### src/rtl/ram_test_pkg.sv
// Shared types and the data-pattern generator for the RAM march tester.
package ram_test_pkg;

    typedef enum logic [2:0] {
        ST_IDLE,
        ST_WRITE,
        ST_READ,
        ST_DRAIN,
        ST_DONE
    } state_t;

    typedef enum logic [1:0] {
        PAT_ADDR,
        PAT_INV,
        PAT_CHECKER,
        PAT_WALK
    } pattern_t;

    localparam int unsigned PAT_MAX_W = 64;

    // Result is PAT_MAX_W wide; callers truncate to their data width (dw <= 64).
    function automatic logic [PAT_MAX_W-1:0] pat(input pattern_t p, input logic [31:0] a,
                                                 input int unsigned dw);
        logic [PAT_MAX_W-1:0] r;
        case (p)
            PAT_ADDR:    r = {32'd0, a};
            PAT_INV:     r = ~{32'd0, a};
            PAT_CHECKER: r = a[0] ? {32{2'b10}} : {32{2'b01}};
            default:     r = 64'd1 << (a % dw);
        endcase
        return r;
    endfunction

endpackage

### src/rtl/ram_expect_pipe.sv
// RD_LAT-deep delay line carrying read-valid, address and expected data
// so each compare lines up with the RAM's returned word.
module ram_expect_pipe #(
    parameter int ADR_W  = 14,
    parameter int DATA_W = 8,
    parameter int RD_LAT = 1
) (
    input  logic              clk,
    input  logic              rst_n,
    input  logic              in_vld,
    input  logic [ADR_W-1:0]  in_adr,
    input  logic [DATA_W-1:0] in_exp,
    output logic              out_vld,
    output logic [ADR_W-1:0]  out_adr,
    output logic [DATA_W-1:0] out_exp
);

    logic [RD_LAT:1]             vld_pipe;
    logic [RD_LAT:1][ADR_W-1:0]  adr_pipe;
    logic [RD_LAT:1][DATA_W-1:0] exp_pipe;

    always_ff @(posedge clk or negedge rst_n) begin
        if (!rst_n) begin
            vld_pipe <= '0;
            adr_pipe <= '0;
            exp_pipe <= '0;
        end else begin
            vld_pipe[1] <= in_vld;
            adr_pipe[1] <= in_adr;
            exp_pipe[1] <= in_exp;
            for (int i = 2; i <= RD_LAT; i++) begin
                vld_pipe[i] <= vld_pipe[i-1];
                adr_pipe[i] <= adr_pipe[i-1];
                exp_pipe[i] <= exp_pipe[i-1];
            end
        end
    end

    assign out_vld = vld_pipe[RD_LAT];
    assign out_adr = adr_pipe[RD_LAT];
    assign out_exp = exp_pipe[RD_LAT];

endmodule

### src/rtl/ram_march_tester.sv
// Write-then-read RAM sweep tester: fills every word with a selectable
// pattern, reads it back and records mismatch count and first failing address.
module ram_march_tester
    import ram_test_pkg::*;
#(
    parameter int ADR_W  = 14,
    parameter int DATA_W = 8,
    parameter int ERR_W  = 16,
    parameter int RD_LAT = 1
) (
    input  logic              clk,
    input  logic              rst_n,
    input  logic              start,
    input  logic [1:0]        pattern,
    input  logic              all_clear,
    output logic              busy,
    output logic              done,
    output logic [ADR_W-1:0]  ram_adr,
    output logic              ram_we,
    output logic [DATA_W-1:0] ram_data_out,
    input  logic [DATA_W-1:0] ram_data_in,
    output logic [ERR_W-1:0]  err_count,
    output logic              first_err_valid,
    output logic [ADR_W-1:0]  first_err_adr
);

    localparam logic [ADR_W-1:0] ADR_MAX    = '1;
    localparam logic [ERR_W-1:0] ERR_MAX    = '1;
    localparam logic [1:0]       DRAIN_LAST = 2'(RD_LAT - 1);

    state_t              state, state_nxt;
    pattern_t            pat_q;
    logic [ADR_W-1:0]    adr;
    logic [1:0]          drain_cnt;
    logic [DATA_W-1:0]   exp_data;
    logic                start_acc;
    logic                cmp_vld;
    logic [ADR_W-1:0]    cmp_adr;
    logic [DATA_W-1:0]   cmp_exp;
    logic                mismatch;

    assign start_acc = (state == ST_IDLE) && start;
    assign exp_data  = DATA_W'(pat(pat_q, 32'(adr), DATA_W));
    assign mismatch  = cmp_vld && (ram_data_in != cmp_exp);

    always_ff @(posedge clk or negedge rst_n) begin
        if (!rst_n) state <= ST_IDLE;
        else        state <= state_nxt;
    end

    always_comb begin
        state_nxt = state;
        case (state)
            ST_IDLE:  if (start) state_nxt = ST_WRITE;
            ST_WRITE: if (adr == ADR_MAX) state_nxt = ST_READ;
            ST_READ:  if (adr == ADR_MAX) state_nxt = ST_DRAIN;
            ST_DRAIN: if (drain_cnt == DRAIN_LAST) state_nxt = ST_DONE;
            ST_DONE:  state_nxt = ST_IDLE;
            default:  state_nxt = ST_IDLE;
        endcase
    end

    always_comb begin
        busy         = (state != ST_IDLE);
        done         = (state == ST_DONE);
        ram_we       = (state == ST_WRITE);
        ram_adr      = adr;
        ram_data_out = '0;
        if (state == ST_WRITE) ram_data_out = exp_data;
    end

    // Address wraps naturally from ADR_MAX to 0 between WRITE and READ.
    always_ff @(posedge clk or negedge rst_n) begin
        if (!rst_n) begin
            adr       <= '0;
            pat_q     <= PAT_ADDR;
            drain_cnt <= '0;
        end else begin
            if (start_acc) pat_q <= pattern_t'(pattern);
            if (state == ST_WRITE || state == ST_READ) adr <= adr + 1'b1;
            else                                       adr <= '0;
            if (state == ST_DRAIN) drain_cnt <= drain_cnt + 1'b1;
            else                   drain_cnt <= '0;
        end
    end

    // Clear (explicit or by a new pass) takes priority over a same-cycle mismatch.
    always_ff @(posedge clk or negedge rst_n) begin
        if (!rst_n) begin
            err_count       <= '0;
            first_err_valid <= 1'b0;
            first_err_adr   <= '0;
        end else if (all_clear || start_acc) begin
            err_count       <= '0;
            first_err_valid <= 1'b0;
            first_err_adr   <= '0;
        end else if (mismatch) begin
            if (err_count != ERR_MAX) err_count <= err_count + 1'b1;
            if (!first_err_valid) begin
                first_err_valid <= 1'b1;
                first_err_adr   <= cmp_adr;
            end
        end
    end

    ram_expect_pipe #(
        .ADR_W  (ADR_W),
        .DATA_W (DATA_W),
        .RD_LAT (RD_LAT)
    ) u_expect_pipe (
        .clk     (clk),
        .rst_n   (rst_n),
        .in_vld  (state == ST_READ),
        .in_adr  (adr),
        .in_exp  (exp_data),
        .out_vld (cmp_vld),
        .out_adr (cmp_adr),
        .out_exp (cmp_exp)
    );

endmodule

### config.mk
export PLATFORM = ihp-sg13g2
export DESIGN_NAME = ram_march_tester
export DESIGN_NICKNAME = d
export VERILOG_FILES = /design/src/rtl/ram_test_pkg.sv /design/src/rtl/ram_expect_pipe.sv /design/src/rtl/ram_march_tester.sv
export SDC_FILE = /design/constraint.sdc
export NUM_CORES = 1
export LEC_CHECK = 0
export ABC_AREA = 1
export BUFFER_PORTS_ARGS = -buffer_cell sg13g2_buf_1
export CORE_ASPECT_RATIO = 1.75
export CORE_MARGIN = 17
export CORE_UTILIZATION = 50
export DETAILED_ROUTE_END_ITERATION = 7
export GPL_ROUTABILITY_DRIVEN = 0
export GPL_TIMING_DRIVEN = 0
export PLACE_DENSITY = 0.89
export SYNTH_ARGS = -nofsm -noshare
export SYNTH_HDL_FRONTEND = slang
export SYNTH_SLANG_ARGS = --single-unit
### constraint.sdc
create_clock -name clk -period 1.7 [get_ports clk]
set_clock_uncertainty 0.15 [all_clocks]
set_input_delay 0.085 -clock clk [delete_from_list [all_inputs] [get_ports clk]]
set_output_delay 0.085 -clock clk [all_outputs]
set_load 0.03 [all_outputs]
==> results of run 1 <==
[metrics by stage]
stage	power, W	utilization [%]	setup TNS [ns]
floorplan	0.00355	-	-0.798
global placement	0.00383	56.2	-37.57
detailed placement	0.00390	57.4	-7.25
CTS	0.00609	67.3	-1.65
global route	0.00636	68.8	-2.81
finish	0.00612	68.8	-0.481
[sequential cells by signal (all words and copies together), names as in the netlist, 2 cells and up]
register	count
ram_adr	14
state	3
first_err_adr	14
pat_q	2
u_expect_pipe.out_exp	8
drain_cnt	2
err_count	16
u_expect_pipe.out_adr	14
[cell type report]
type | count | area [sq um] | share of cell area, %
plain buffers | 8 | 105 | 1.27
clock buffers | 27 | 822 | 9.91
clock inverters | 5 | 27.2 | 0.328
inverters | 55 | 312 | 3.76
multi-input cells | 252 | 2260 | 27.2
flip-flops and latches | 75 | 3690 | 44.5
repair buffers | 133 | 1080 | 13.1
[worst max-delay path: stages (launching register included)]
cell and delay [ns]:
dfrbpq_2 0.19, nand2_2 0.06, nor3_2 0.10, nand4_1 0.16
nor3_2 0.12, nand4_1 0.11, buf_2 0.11, nor3_2 0.10
nand3_1 0.10, buf_4 0.10, buf_1 0.07, buf_4 0.09
nand2_1 0.05, nand2_2 0.05, a21oi_2 0.06
[power by group through the flow]
stage                     Sequential [W]  Clock (W)  Combinational (W)
final                            0.00282    0.00208            0.00123
after global routing             0.00283    0.00217            0.00135
after CTS                        0.00281    0.00210            0.00118
after detailed placement         0.00286          0            0.00104
after global placement           0.00286          0           0.000975
after floorplan                  0.00287          0           0.000680
[per-layer routing]
layer / wire length, microns / vias to the layer above
Metal1: - / 1646
Metal2: 8220 / 1482
Metal4: 796 / 0
Metal3: 4470 / 143
Metal5: 0 / -
[cell families after synthesis]
| kind of cell | after synthesis | synth area share, % |
|---|---|---|
| AND/OR/NAND/NOR | 192 | 25.5 |
| flip-flops | 75 | 58.7 |
| buffers and inverters | 63 | 6.47 |
| AO/OA/AOI/OAI | 54 | 7.86 |
| XOR/XNOR | 6 | 1.39 |
[synthesized netlist by cell type]
cell,count
dfrbpq_1,75
and3_1,1
nor2b_1,4
xnor2_1,4
inv_1,55
nor3_1,24
nand3_1,22
nand2_1,71
nor2b_2,3
xor2_1,2
nor2_2,1
nor3_2,4
buf_4,2
o21ai_1,30
nand4_1,8
nor2_1,46
a21oi_1,23
nand2b_1,4
nand2_2,2
buf_8,2
a22oi_1,1
buf_1,4
nor4_1,2
[cells in the final DEF (no fill, tap or decap), drive strengths merged]
cell type    count
nand3           22
and3             1
xnor2            4
nor3            28
a22oi            1
xor2             2
o21ai           30
nand4            8
buf            162
nor2b            7
a21oi           23
inv             60
nand2           73
nor2            47
dlygate4sd3      6
nand2b           4
dfrbpq          75
nor4             2
[final timing paths]
| kind | to | slack (ns) | depth (start not counted) |
|---|---|---|---|
| max | err_count[8] | -0.06 | 14 |
| min in group asynchronous | u_expect_pipe.out_adr[6] | 0.12 | 3 |
| min | u_expect_pipe.out_adr[12] | 0.09 | 0 |
| max reg2reg | err_count[8] | -0.06 | 14 |
| min reg2reg | u_expect_pipe.out_adr[12] | 0.09 | 0 |
| max in group asynchronous | first_err_adr[4] | 0.72 | 5 |
[repair_timing]
item                       4_1_cts  5_1_grt
setup endpoints to repair       28       32
hold buffers                     6        0
setup buffers                   22       17
pin swaps                       10       12
hold endpoints to repair         6        0
gates cloned                     0        0
resized for setup               14       14
==> results.rst, run 1 <==
.. list-table::
   :header-rows: 1

   * - Metric
     - Value
   * - Status
     - finished, violations left
   * - Failing checks
     - max-fanout violations, negative setup slack
   * - Level count of the clock H-tree
     - 4
   * - GR Util Metal2
     - approximately a quarter
   * - GR peak layer
     - Metal2
   * - Standard-cell rows
     - 38
   * - Non-filler cells, final
     - ~560
   * - Data required time at the worst endpoint
     - roughly 1.7 ns
   * - Area of the die
     - ~22000 sq um
   * - Top cell type's share of synthesized area
     - 58.7%
   * - Net switching share of the total power
     - 24.7%
   * - Number of global-route vias before repair
     - slightly below 3000
   * - Critical Path Sink Type
     - register
   * - Final routed wirelength across all metal layers
     - ~13000 microns
   * - Transition at the pin with the smallest max-transition slack
     - approximately 0.25 ns
   * - Final worst path period share
     - 104%
   * - Kind of start point of the critical path
     - register
   * - Metal4 track utilization from global routing
     - 0.172%
   * - Placed insts
     - ~480
   * - Sequential area share after synthesis
     - slightly below 60%
   * - Leading area contributor after synthesis
     - dfrbpq_1
   * - Number of iterations in the first detailed-routing pass
     - 4
   * - Post-route cell area
     - roughly 8300 sq um
   * - Clock slew at the register clock pins of the worst setup and hold paths
     - around 0.03 ns
   * - Clock tree from TritonCTS
     - built
   * - Worst path setup slack after routing
     - -0.0614 ns
   * - Post-route DRC violation count
     - 0
   * - Peak Freq
     - 568 MHz
   * - Initial cell density of the core
     - around half
   * - Kind of critical path
     - reg -> reg
   * - Tmin final
     - 1.76 ns
   * - Setup violation total in the final timing report
     - 11
   * - Count of vias placed by the detailed router
     - around 3300
   * - Share of layout cells above drive strength 1
     - 12.4%
   * - Mapped cell area
     - 6250 sq um
   * - Number of max-fanout violations in the final report
     - 1
   * - Max Cap Viol
     - 0
   * - Data arrival time at the worst-slack endpoint
     - roughly 1.8 ns
   * - Number of register bits inferred by synthesis
     - 75
   * - Post-DRT Antenna Nets
     - 0
   * - Worst setup path startpoint
     - err_count[0]
   * - Net load switching power
     - between 0.0015 and 0.002 W
   * - DR WL/cell
     - roughly 24 microns
   * - Logic pwr share
     - 20.1%
   * - Metal3 global-route usage
     - about a tenth
   * - Total routing usage reported by global routing
     - ~8.6%
   * - Antenna cells
     - 0
   * - Overall overflow remaining after global route
     - 0
   * - Clock power share
     - around a third
   * - RR Startpoint
     - err_count[0]
   * - Port-buffer cells
     - 69
   * - First-pass GRT wire length
     - 20500 microns
   * - Via-per-instance ratio
     - around 5.9
   * - Startpoint of the most critical hold path
     - ram_adr[12]
   * - Internal power
     - 0.00460 W
   * - Estimated wirelength of the detail-placed design
     - between 9000 and 10000 microns
   * - Relative contribution of sequential cells to total power
     - roughly 46%
   * - Final count of pins violating max slew
     - 0
   * - Filler instances
     - about 540
   * - Peak supply drop
     - slightly above 6 mV
   * - First DRT Iteration DRCs
     - between 150 and 200
   * - Worst hold path class
     - reg -> reg
   * - Power per Cell Area
     - 737 nW/um^2
   * - Overall die width
     - approximately 120 microns
   * - Pin count of the biggest net entering global routing
     - 17
   * - Maximum clock path buffer count
     - 2
   * - Average cell area after synthesis
     - approximately 16 sq um
   * - Unrepaired setup endpoints after global routing
     - true
   * - Synth Instances
     - 390
   * - Post-placement worst setup slack
     - -0.555 ns
   * - Count of unique library cells instantiated by Yosys
     - 23
   * - Total of warnings raised by yosys
     - 1
   * - Placeable core area
     - approximately 12000 sq um
   * - Root buffer selected by CTS
     - buf_8
   * - Final layout net count
     - between 500 and 600
   * - TritonCTS buffer count
     - 17
   * - Synth-to-Final Area Change
     - 32.7%
   * - Top post-synthesis cells by area
     - dfrbpq_1, nand2_1, nor2_1, inv_1, o21ai_1
   * - Clock net sink count
     - 75
   * - Number of hold violations in the final report
     - 0
   * - Initial antenna violation count
     - 0
   * - Clock latency reported for the late side of the worst-skew pair
     - between 0.2 and 0.3 ns
   * - Dpl cell area
     - about 6900 sq um
   * - Leak Pwr
     - slightly below 300 nW
   * - Top-level I/O count
     - 70
   * - Tightest hold margin
     - 0.0870 ns
   * - Post-Syn Nets
     - between 400 and 500
   * - Maximum fanout encountered on the critical timing path
     - 6
   * - Tap Cells
     - 0
   * - Die outline height
     - between 150 and 200 microns
   * - Headroom to the max-slew limit
     - between 80% and 90%
Power figures use the tool's default switching activity.
==> run 2: changes to the inputs <==
--- a/config.mk
+++ b/config.mk
@@ -9,11 +9,11 @@
 export BUFFER_PORTS_ARGS = -buffer_cell sg13g2_buf_1
 export CORE_ASPECT_RATIO = 1.75
 export CORE_MARGIN = 17
-export CORE_UTILIZATION = 50
+export CORE_UTILIZATION = 55
 export DETAILED_ROUTE_END_ITERATION = 7
 export GPL_ROUTABILITY_DRIVEN = 0
 export GPL_TIMING_DRIVEN = 0
-export PLACE_DENSITY = 0.89
+export PLACE_DENSITY = 0.92
 export SYNTH_ARGS = -nofsm -noshare
 export SYNTH_HDL_FRONTEND = slang
 export SYNTH_SLANG_ARGS = --single-unit
==> constraint.sdc (replaced) <==
create_clock -name clk -period 1.8 [get_ports clk]
set_clock_uncertainty 0.15 [all_clocks]
set_input_delay 0.09 -clock clk [delete_from_list [all_inputs] [get_ports clk]]
set_output_delay 0.09 -clock clk [all_outputs]
set_load 0.03 [all_outputs]
==> results.rst, run 2 (same netlist as run 1, synthesis figures left out) <==
.. list-table::
   :header-rows: 1

   * - Metric
     - Value
   * - Worst hold path class
     - in -> async (was reg -> reg)
   * - Peak supply drop
     - 19.1 mV (was 6.14 mV)
   * - R2R cell count
     - 14 (unchanged)
   * - Count of vias placed by the detailed router
     - 3338 (was 3271)
   * - Detailed-routing wirelength on Metal2
     - 7990 microns (was 8220 microns)
   * - Transition at the pin with the smallest max-transition slack
     - 0.275 ns (was 0.251 ns)
   * - Initial antenna violation count
     - 0 (unchanged)
   * - Port-buffer cells
     - 69 (unchanged)
   * - Post-route DRC violation count
     - 0 (unchanged)
   * - TritonCTS buffer count
     - 17 (unchanged)
   * - Final routed wirelength across all metal layers
     - 13700 microns (was 13500 microns)
   * - Number of max-fanout violations in the final report
     - 1 (unchanged)
   * - Share of layout cells above drive strength 1
     - 12.5% (was 12.4%)
   * - Tmin final
     - 1.87 ns (was 1.76 ns)
   * - Post-DRT Antenna Nets
     - 0 (unchanged)
   * - Flip-flop count of the largest register after layout
     - 16 (unchanged)
   * - Initial cell density of the core
     - 57.3% (was 51.8%)
   * - RR Startpoint
     - err_count[0] (unchanged)
   * - First-pass GRT wire length
     - 20800 microns (was 20500 microns)
   * - Number of hold violations in the final report
     - 0 (unchanged)
   * - Kind of critical path
     - reg -> reg (unchanged)
   * - Power per Cell Area
     - 622 nW/um^2 (was 737 nW/um^2)
   * - Area of the die
     - 20100 sq um (was 21600 sq um)
   * - Antenna cells
     - 0 (unchanged)
   * - Max Cap Viol
     - 0 (unchanged)
   * - Via-per-instance ratio
     - 5.98 (was 5.89)
   * - Wire length on Metal3
     - 4520 microns (was 4470 microns)
   * - Maximum fanout encountered on the critical timing path
     - 5 (was 6)
   * - Worst setup path startpoint
     - err_count[0] (unchanged)
   * - Estimated wirelength of the detail-placed design
     - 9450 microns (was 9800 microns)
   * - Synth-to-Final Area Change
     - 27.4% (was 32.7%)
   * - Overall die width
     - 115 microns (was 119 microns)
   * - Most common library cell in the layout ignoring fill and taps
     - buf_1 (unchanged)
   * - Clock tree from TritonCTS
     - built (unchanged)
   * - Unrepaired setup endpoints after global routing
     - true (unchanged)
   * - Kind of start point of the critical path
     - register (unchanged)
   * - Data required time at the worst endpoint
     - 1.85 ns (was 1.72 ns)
   * - Non-filler cells, final
     - 558 (was 555)
   * - Number of iterations in the first detailed-routing pass
     - 4 (unchanged)
   * - Final count of pins violating max slew
     - 0 (unchanged)
   * - Top-level I/O count
     - 70 (unchanged)
   * - Data arrival time at the worst-slack endpoint
     - 1.92 ns (was 1.78 ns)
   * - Total negative slack for setup checks
     - -0.661 ns (was -0.481 ns)
   * - Uppermost routed layer
     - Metal4 (unchanged)
   * - Peak Freq
     - 536 MHz (was 568 MHz)
   * - Overall overflow remaining after global route
     - 0 (unchanged)
   * - Register containing the most flip-flops in the final layout
     - err_count (unchanged)
   * - Clock latency reported for the late side of the worst-skew pair
     - 0.33 ns (was 0.29 ns)
   * - Critical Path Sink Type
     - register (unchanged)
   * - Critical register-to-register path endpoint
     - err_count[3] (was err_count[8])
   * - Tightest hold margin
     - 0.0523 ns (was 0.0870 ns)
   * - Placeable core area
     - 10900 sq um (was 12100 sq um)
   * - Setup violation total in the final timing report
     - 14 (was 11)
   * - DR WL/cell
     - 24.6 microns (was 24.3 microns)
   * - Total routing usage reported by global routing
     - 9.53% (was 8.61%)
   * - Tap Cells
     - 0 (unchanged)
   * - Worst setup path end
     - err_count[3] (was err_count[8])
   * - Failing checks
     - max-fanout violations, negative setup slack (unchanged)
   * - Placed insts
     - 479 (unchanged)
   * - Most frequent cells in the layout
     - buf_1, dfrbpq_1, nand2_1, inv_1, nor2_1 (unchanged)
   * - Leak Pwr
     - 237 nW (was 296 nW)
   * - Filler instances
     - 469 (was 541)
   * - Final worst path period share
     - 104% (about the same)
   * - Pin count of the biggest net entering global routing
     - 17 (unchanged)
   * - Clock slew at the register clock pins of the worst setup and hold paths
     - 0.03 ns (about the same)
   * - Root buffer selected by CTS
     - buf_4 (was buf_8)
   * - Die outline height
     - 175 microns (was 182 microns)
   * - Post-placement worst setup slack
     - -0.433 ns (was -0.555 ns)
   * - Standard-cell rows
     - 36 (was 38)
   * - Number of global-route vias before repair
     - 3102 (was 2942)
   * - Reg-to-reg slack, setup
     - -0.07 ns (was -0.06 ns)
   * - Level count of the clock H-tree
     - 4 (unchanged)
   * - Worst path setup slack after routing
     - -0.0672 ns (was -0.0614 ns)
   * - Final layout net count
     - 559 (was 556)
   * - Headroom to the max-slew limit
     - 89.0% (was 90.0%)
   * - Status
     - finished, violations left (unchanged)
   * - Clock net sink count
     - 75 (unchanged)
   * - Maximum clock path buffer count
     - 2 (unchanged)
   * - First DRT Iteration DRCs
     - 209 (was 175)
   * - Metal4 wirelength from detailed routing
     - 1230 microns (was 796 microns)
-- run 2: per-stage QoR --
step	area, sq um	util (%)	total power, W
after floorplan	6270	-	0.00335
after global placement	6770	62.0	0.00361
after detailed placement	6910	63.4	0.00368
after CTS	7800	71.5	0.00493
after global routing	7970	73.0	0.00517
final	7970	73.0	0.00495
-- run 2: how the worst min path moves through the flow --
| stage | startpoint | endpoint | slack, ns | cells after the start |
|---|---|---|---|---|
| after floorplan | rst_n | drain_cnt[0] | 0.04 | 0 |
| after global placement | ram_adr[11] | u_expect_pipe.out_adr[11] | 0.07 | 0 |
| after detailed placement | ram_adr[13] | u_expect_pipe.out_adr[13] | 0.07 | 0 |
| after CTS | rst_n | u_expect_pipe.out_exp[7] | 0.04 | 3 |
| after global routing | rst_n | u_expect_pipe.out_exp[7] | 0.06 | 3 |
| final | rst_n | u_expect_pipe.out_exp[7] | 0.05 | 3 |
-- run 2: timing repair --
action / 4_1_cts / 5_1_grt
setup buffers: 41 / 12
setup endpoints to repair: 18 / 31
hold buffers: 6 / 0
pin swaps: 11 / 16
endpoints found under the hold margin: 8 / 0
gates resized for setup: 12 / 22
-- run 2: layer usage --
layer,vias to the layer above,global-route usage [%]
Metal1,1656,-
Metal2,1483,27.9
Metal3,199,11.3
Metal4,0,0.453
Metal5,-,0
-- run 2: cell type report --
class | instances | area, sq um | share of cell area (%)
clock inverter | 5 | 27.2 | 0.342
sequential | 75 | 3690 | 46.3
multi-input combinational | 252 | 2250 | 28.3
timing repair buffer | 137 | 1140 | 14.3
buffer | 7 | 81.6 | 1.02
clock buffer | 27 | 464 | 5.83
inverter | 55 | 308 | 3.87
-- run 2: report_power, final --
group	total, W	switching [W]	internal, W
clock	0.00120	0.000458	0.000740
combinational	0.00111	0.000767	0.000338
sequential	0.00265	0.0000851	0.00257
total	0.00495	0.00131	0.00364
-- run 2: worst max-delay path: stages (launching register included) --
cell and delay [ns]:
dfrbpq_2 0.19, nand2_2 0.08, nor3_2 0.11, buf_1 0.09, nand4_1 0.13, buf_1 0.11
nor3_2 0.09, nand4_1 0.10, buf_2 0.11, nor3_2 0.09, nand3_1 0.10, buf_4 0.10
nand2_2 0.07, nand3_1 0.14, nand2_1 0.09
==> run 3: changes to the inputs <==
--- a/config.mk
+++ b/config.mk
@@ -13,7 +13,7 @@
 export DETAILED_ROUTE_END_ITERATION = 7
 export GPL_ROUTABILITY_DRIVEN = 0
 export GPL_TIMING_DRIVEN = 0
-export PLACE_DENSITY = 0.92
+export PLACE_DENSITY = 0.83
 export SYNTH_ARGS = -nofsm -noshare
 export SYNTH_HDL_FRONTEND = slang
 export SYNTH_SLANG_ARGS = --single-unit
==> results.rst, run 3 (same netlist as run 1, synthesis figures left out) <==
.. list-table::
   :header-rows: 1

   * - Metric
     - Value
   * - Initial cell density of the core
     - 57.3% (unchanged)
   * - Number of global-route vias before repair
     - 2983 (was 3102)
   * - Largest delay share family, worst path
     - simple AND/OR/NAND/NOR gates (unchanged)
   * - Estimated wirelength of the detail-placed design
     - 9450 microns (about the same)
   * - Count of vias placed by the detailed router
     - 3334 (was 3338)
   * - R2R cell count
     - 15 (was 14)
   * - DR WL/cell
     - 23.3 microns (was 24.6 microns)
   * - RR Startpoint
     - err_count[2] (was err_count[0])
   * - Peak supply drop
     - 12.4 mV (was 19.1 mV)
   * - Synth-to-Final Area Change
     - 29.3% (was 27.4%)
   * - Tmin final
     - 1.86 ns (was 1.87 ns)
   * - Unrepaired setup endpoints after global routing
     - true (unchanged)
   * - Kind of critical path
     - reg -> reg (unchanged)
   * - Share of layout cells above drive strength 1
     - 12.2% (was 12.5%)
   * - Status
     - finished, violations left (unchanged)
   * - Clock tree from TritonCTS
     - built (unchanged)
   * - Flip-flop count of the largest register after layout
     - 16 (unchanged)
   * - First DRT Iteration DRCs
     - 181 (was 209)
   * - Max Cap Viol
     - 0 (unchanged)
   * - Port-buffer cells
     - 69 (unchanged)
   * - Number of iterations in the first detailed-routing pass
     - 5 (was 4)
   * - Final routed wirelength across all metal layers
     - 13400 microns (was 13700 microns)
   * - Most frequent cells in the layout
     - buf_1, dfrbpq_1, nand2_1, inv_1, nor2_1 (unchanged)
   * - First-pass GRT wire length
     - 20100 microns (was 20800 microns)
   * - Peak Freq
     - 536 MHz (about the same)
   * - Maximum fanout encountered on the critical timing path
     - 6 (was 5)
   * - Root buffer selected by CTS
     - buf_4 (unchanged)
   * - Total negative slack for setup checks
     - -0.534 ns (was -0.661 ns)
   * - Headroom to the max-slew limit
     - 88.0% (was 89.0%)
   * - Clock latency reported for the late side of the worst-skew pair
     - 0.33 ns (about the same)
   * - Final worst path period share
     - 104% (about the same)
   * - Worst hold path class
     - in -> async (unchanged)
   * - Dpl cell area
     - 6910 sq um (unchanged)
   * - Via-per-instance ratio
     - 5.81 (was 5.98)
   * - Die outline height
     - 175 microns (unchanged)
   * - Post-DRT Antenna Nets
     - 0 (unchanged)
   * - Tap Cells
     - 0 (unchanged)
   * - Crit path largest cell delay
     - 0.21 ns (was 0.19 ns)
   * - Placeable core area
     - 10900 sq um (unchanged)
   * - Final count of pins violating max slew
     - 0 (unchanged)
   * - Reg-to-reg slack, setup
     - -0.06 ns (was -0.07 ns)
   * - Maximum clock path buffer count
     - 2 (unchanged)
   * - Overall die width
     - 115 microns (unchanged)
   * - Critical register-to-register path endpoint
     - err_count[8] (was err_count[3])
   * - Final layout net count
     - 575 (was 559)
   * - Placed insts
     - 479 (unchanged)
   * - Failing checks
     - max-fanout violations, negative setup slack (unchanged)
   * - Slowest CP cell
     - dfrbpq_2 (unchanged)
   * - Register containing the most flip-flops in the final layout
     - err_count (unchanged)
   * - TritonCTS buffer count
     - 17 (unchanged)
   * - Clock net sink count
     - 75 (unchanged)
   * - Level count of the clock H-tree
     - 4 (unchanged)
   * - Antenna cells
     - 0 (unchanged)
   * - Standard-cell rows
     - 36 (unchanged)
   * - Non-filler cells, final
     - 574 (was 558)
   * - Kind of start point of the critical path
     - register (unchanged)
   * - Data arrival time at the worst-slack endpoint
     - 1.92 ns (about the same)
   * - Number of hold violations in the final report
     - 0 (unchanged)
   * - Clock slew at the register clock pins of the worst setup and hold paths
     - 0.03 ns (about the same)
   * - Post-route DRC violation count
     - 0 (unchanged)
   * - Total routing usage reported by global routing
     - 9.21% (was 9.53%)
   * - Data required time at the worst endpoint
     - 1.85 ns (about the same)
   * - Leak Pwr
     - 222 nW (was 237 nW)
   * - Transition at the pin with the smallest max-transition slack
     - 0.300 ns (was 0.275 ns)
   * - Setup violation total in the final timing report
     - 14 (unchanged)
   * - Post-placement worst setup slack
     - -0.465 ns (was -0.433 ns)
   * - Number of max-fanout violations in the final report
     - 1 (unchanged)
   * - Critical Path Sink Type
     - register (unchanged)
   * - Cell chain of the critical path
     - inv_4 -> nor3_2 -> buf_1 -> nand4_1 -> nor3_2 -> nand4_1 -> buf_2 -> nor3_2 -> nand3_1 -> buf_4 -> buf_1 -> buf_4 -> nand2_1 -> nand2_1 -> a21oi_1 (was nand2_2 -> nor3_2 -> buf_1 -> nand4_1 -> buf_1 -> nor3_2 -> nand4_1 -> buf_2 -> nor3_2 -> nand3_1 -> buf_4 -> nand2_2 -> nand3_1 -> nand2_1)
   * - Pin count of the biggest net entering global routing
     - 17 (unchanged)
   * - Worst path setup slack after routing
     - -0.0643 ns (was -0.0672 ns)
   * - Post-route cell area
     - 8090 sq um (was 7970 sq um)
   * - Power per Cell Area
     - 623 nW/um^2 (was 622 nW/um^2)
   * - Cell seen most often among critical-path stages
     - nor3_2 (unchanged)
   * - Overall overflow remaining after global route
     - 0 (unchanged)
   * - Most common library cell in the layout ignoring fill and taps
     - buf_1 (unchanged)
   * - Buffers and inverters on the worst path
     - 6 (was 4)
   * - Initial antenna violation count
     - 0 (unchanged)
   * - Top-level I/O count
     - 70 (unchanged)
   * - Area of the die
     - 20100 sq um (unchanged)
-- run 3: cell types whose count changed in the layout (fill, tap and decap cells not counted), moves of 2 or more --
cell,change
inv_4,+2
inv_2,-2
nor2b_1,-2
buf_1,+15
nor2b_2,+2
-- run 3: layout make-up --
cell class | instances | area (sq um)
inverters | 55 | 316
repair buffers | 152 | 1240
clock buffers | 27 | 464
clock inverters | 5 | 27.2
plain buffers | 8 | 105
flip-flops and latches | 75 | 3690
fillers | 497 | 2820
multi-input cells | 252 | 2250
-- run 3: per-stage QoR --
stage | utilization [%] | power (W) | hold slack [ns]
detailed placement | 63.4 | 0.00368 | 0.0677
CTS | 71.6 | 0.00499 | 0.0163
global route | 74.1 | 0.00526 | 0.0622
floorplan | - | 0.00335 | 0.0370
global placement | 62.0 | 0.00362 | 0.0627
finish | 74.1 | 0.00504 | 0.0645
-- run 3: worst register-to-register path: stages, from the launching register on --
cell	delay (ns)
dfrbpq_2	0.21
inv_4	0.04
nor3_2	0.11
buf_1	0.12
nand4_1	0.16
nor3_2	0.12
nand4_1	0.11
buf_2	0.11
nor3_2	0.08
nand3_1	0.10
buf_4	0.10
buf_1	0.07
buf_4	0.09
nand2_1	0.04
nand2_1	0.05
a21oi_1	0.07
-- run 3: per-layer routing --
metal	track usage [%]	routed length, microns	up-vias
Metal4	0.815	1170	0
Metal1	-	-	1685
Metal3	10.7	4450	187
Metal2	26.9	7740	1462
Metal5	0	0	-
-- run 3: worst max-delay path by stage --
stage | end | from | cells after the start | slack, ns
floorplan | err_count[10] | err_count[0] | 12 | 0.02
global placement | first_err_adr[11] | rst_n | 1 | -0.40
detailed placement | err_count[6] | err_count[0] | 13 | -0.47
CTS | err_count[6] | err_count[1] | 23 | -0.03
global route | err_count[5] | err_count[2] | 15 | -0.15
finish | err_count[8] | err_count[2] | 15 | -0.06
-- run 3: what timing repair did --
action                                  CTS  global route
pin swaps                                 9            15
hold buffers                              7             0
endpoints found under the setup margin   18            31
hold endpoints to repair                  9             0
setup buffers                            31            33
gates resized for setup                  16            19
-- run 3: power by group --
| part | internal (W) | total (W) | switching [W] |
|---|---|---|---|
| registers | 0.00257 | 0.00265 | 0.0000867 |
| logic | 0.000415 | 0.00120 | 0.000786 |
| clock network | 0.000739 | 0.00118 | 0.000444 |
| total | 0.00372 | 0.00504 | 0.00132 |
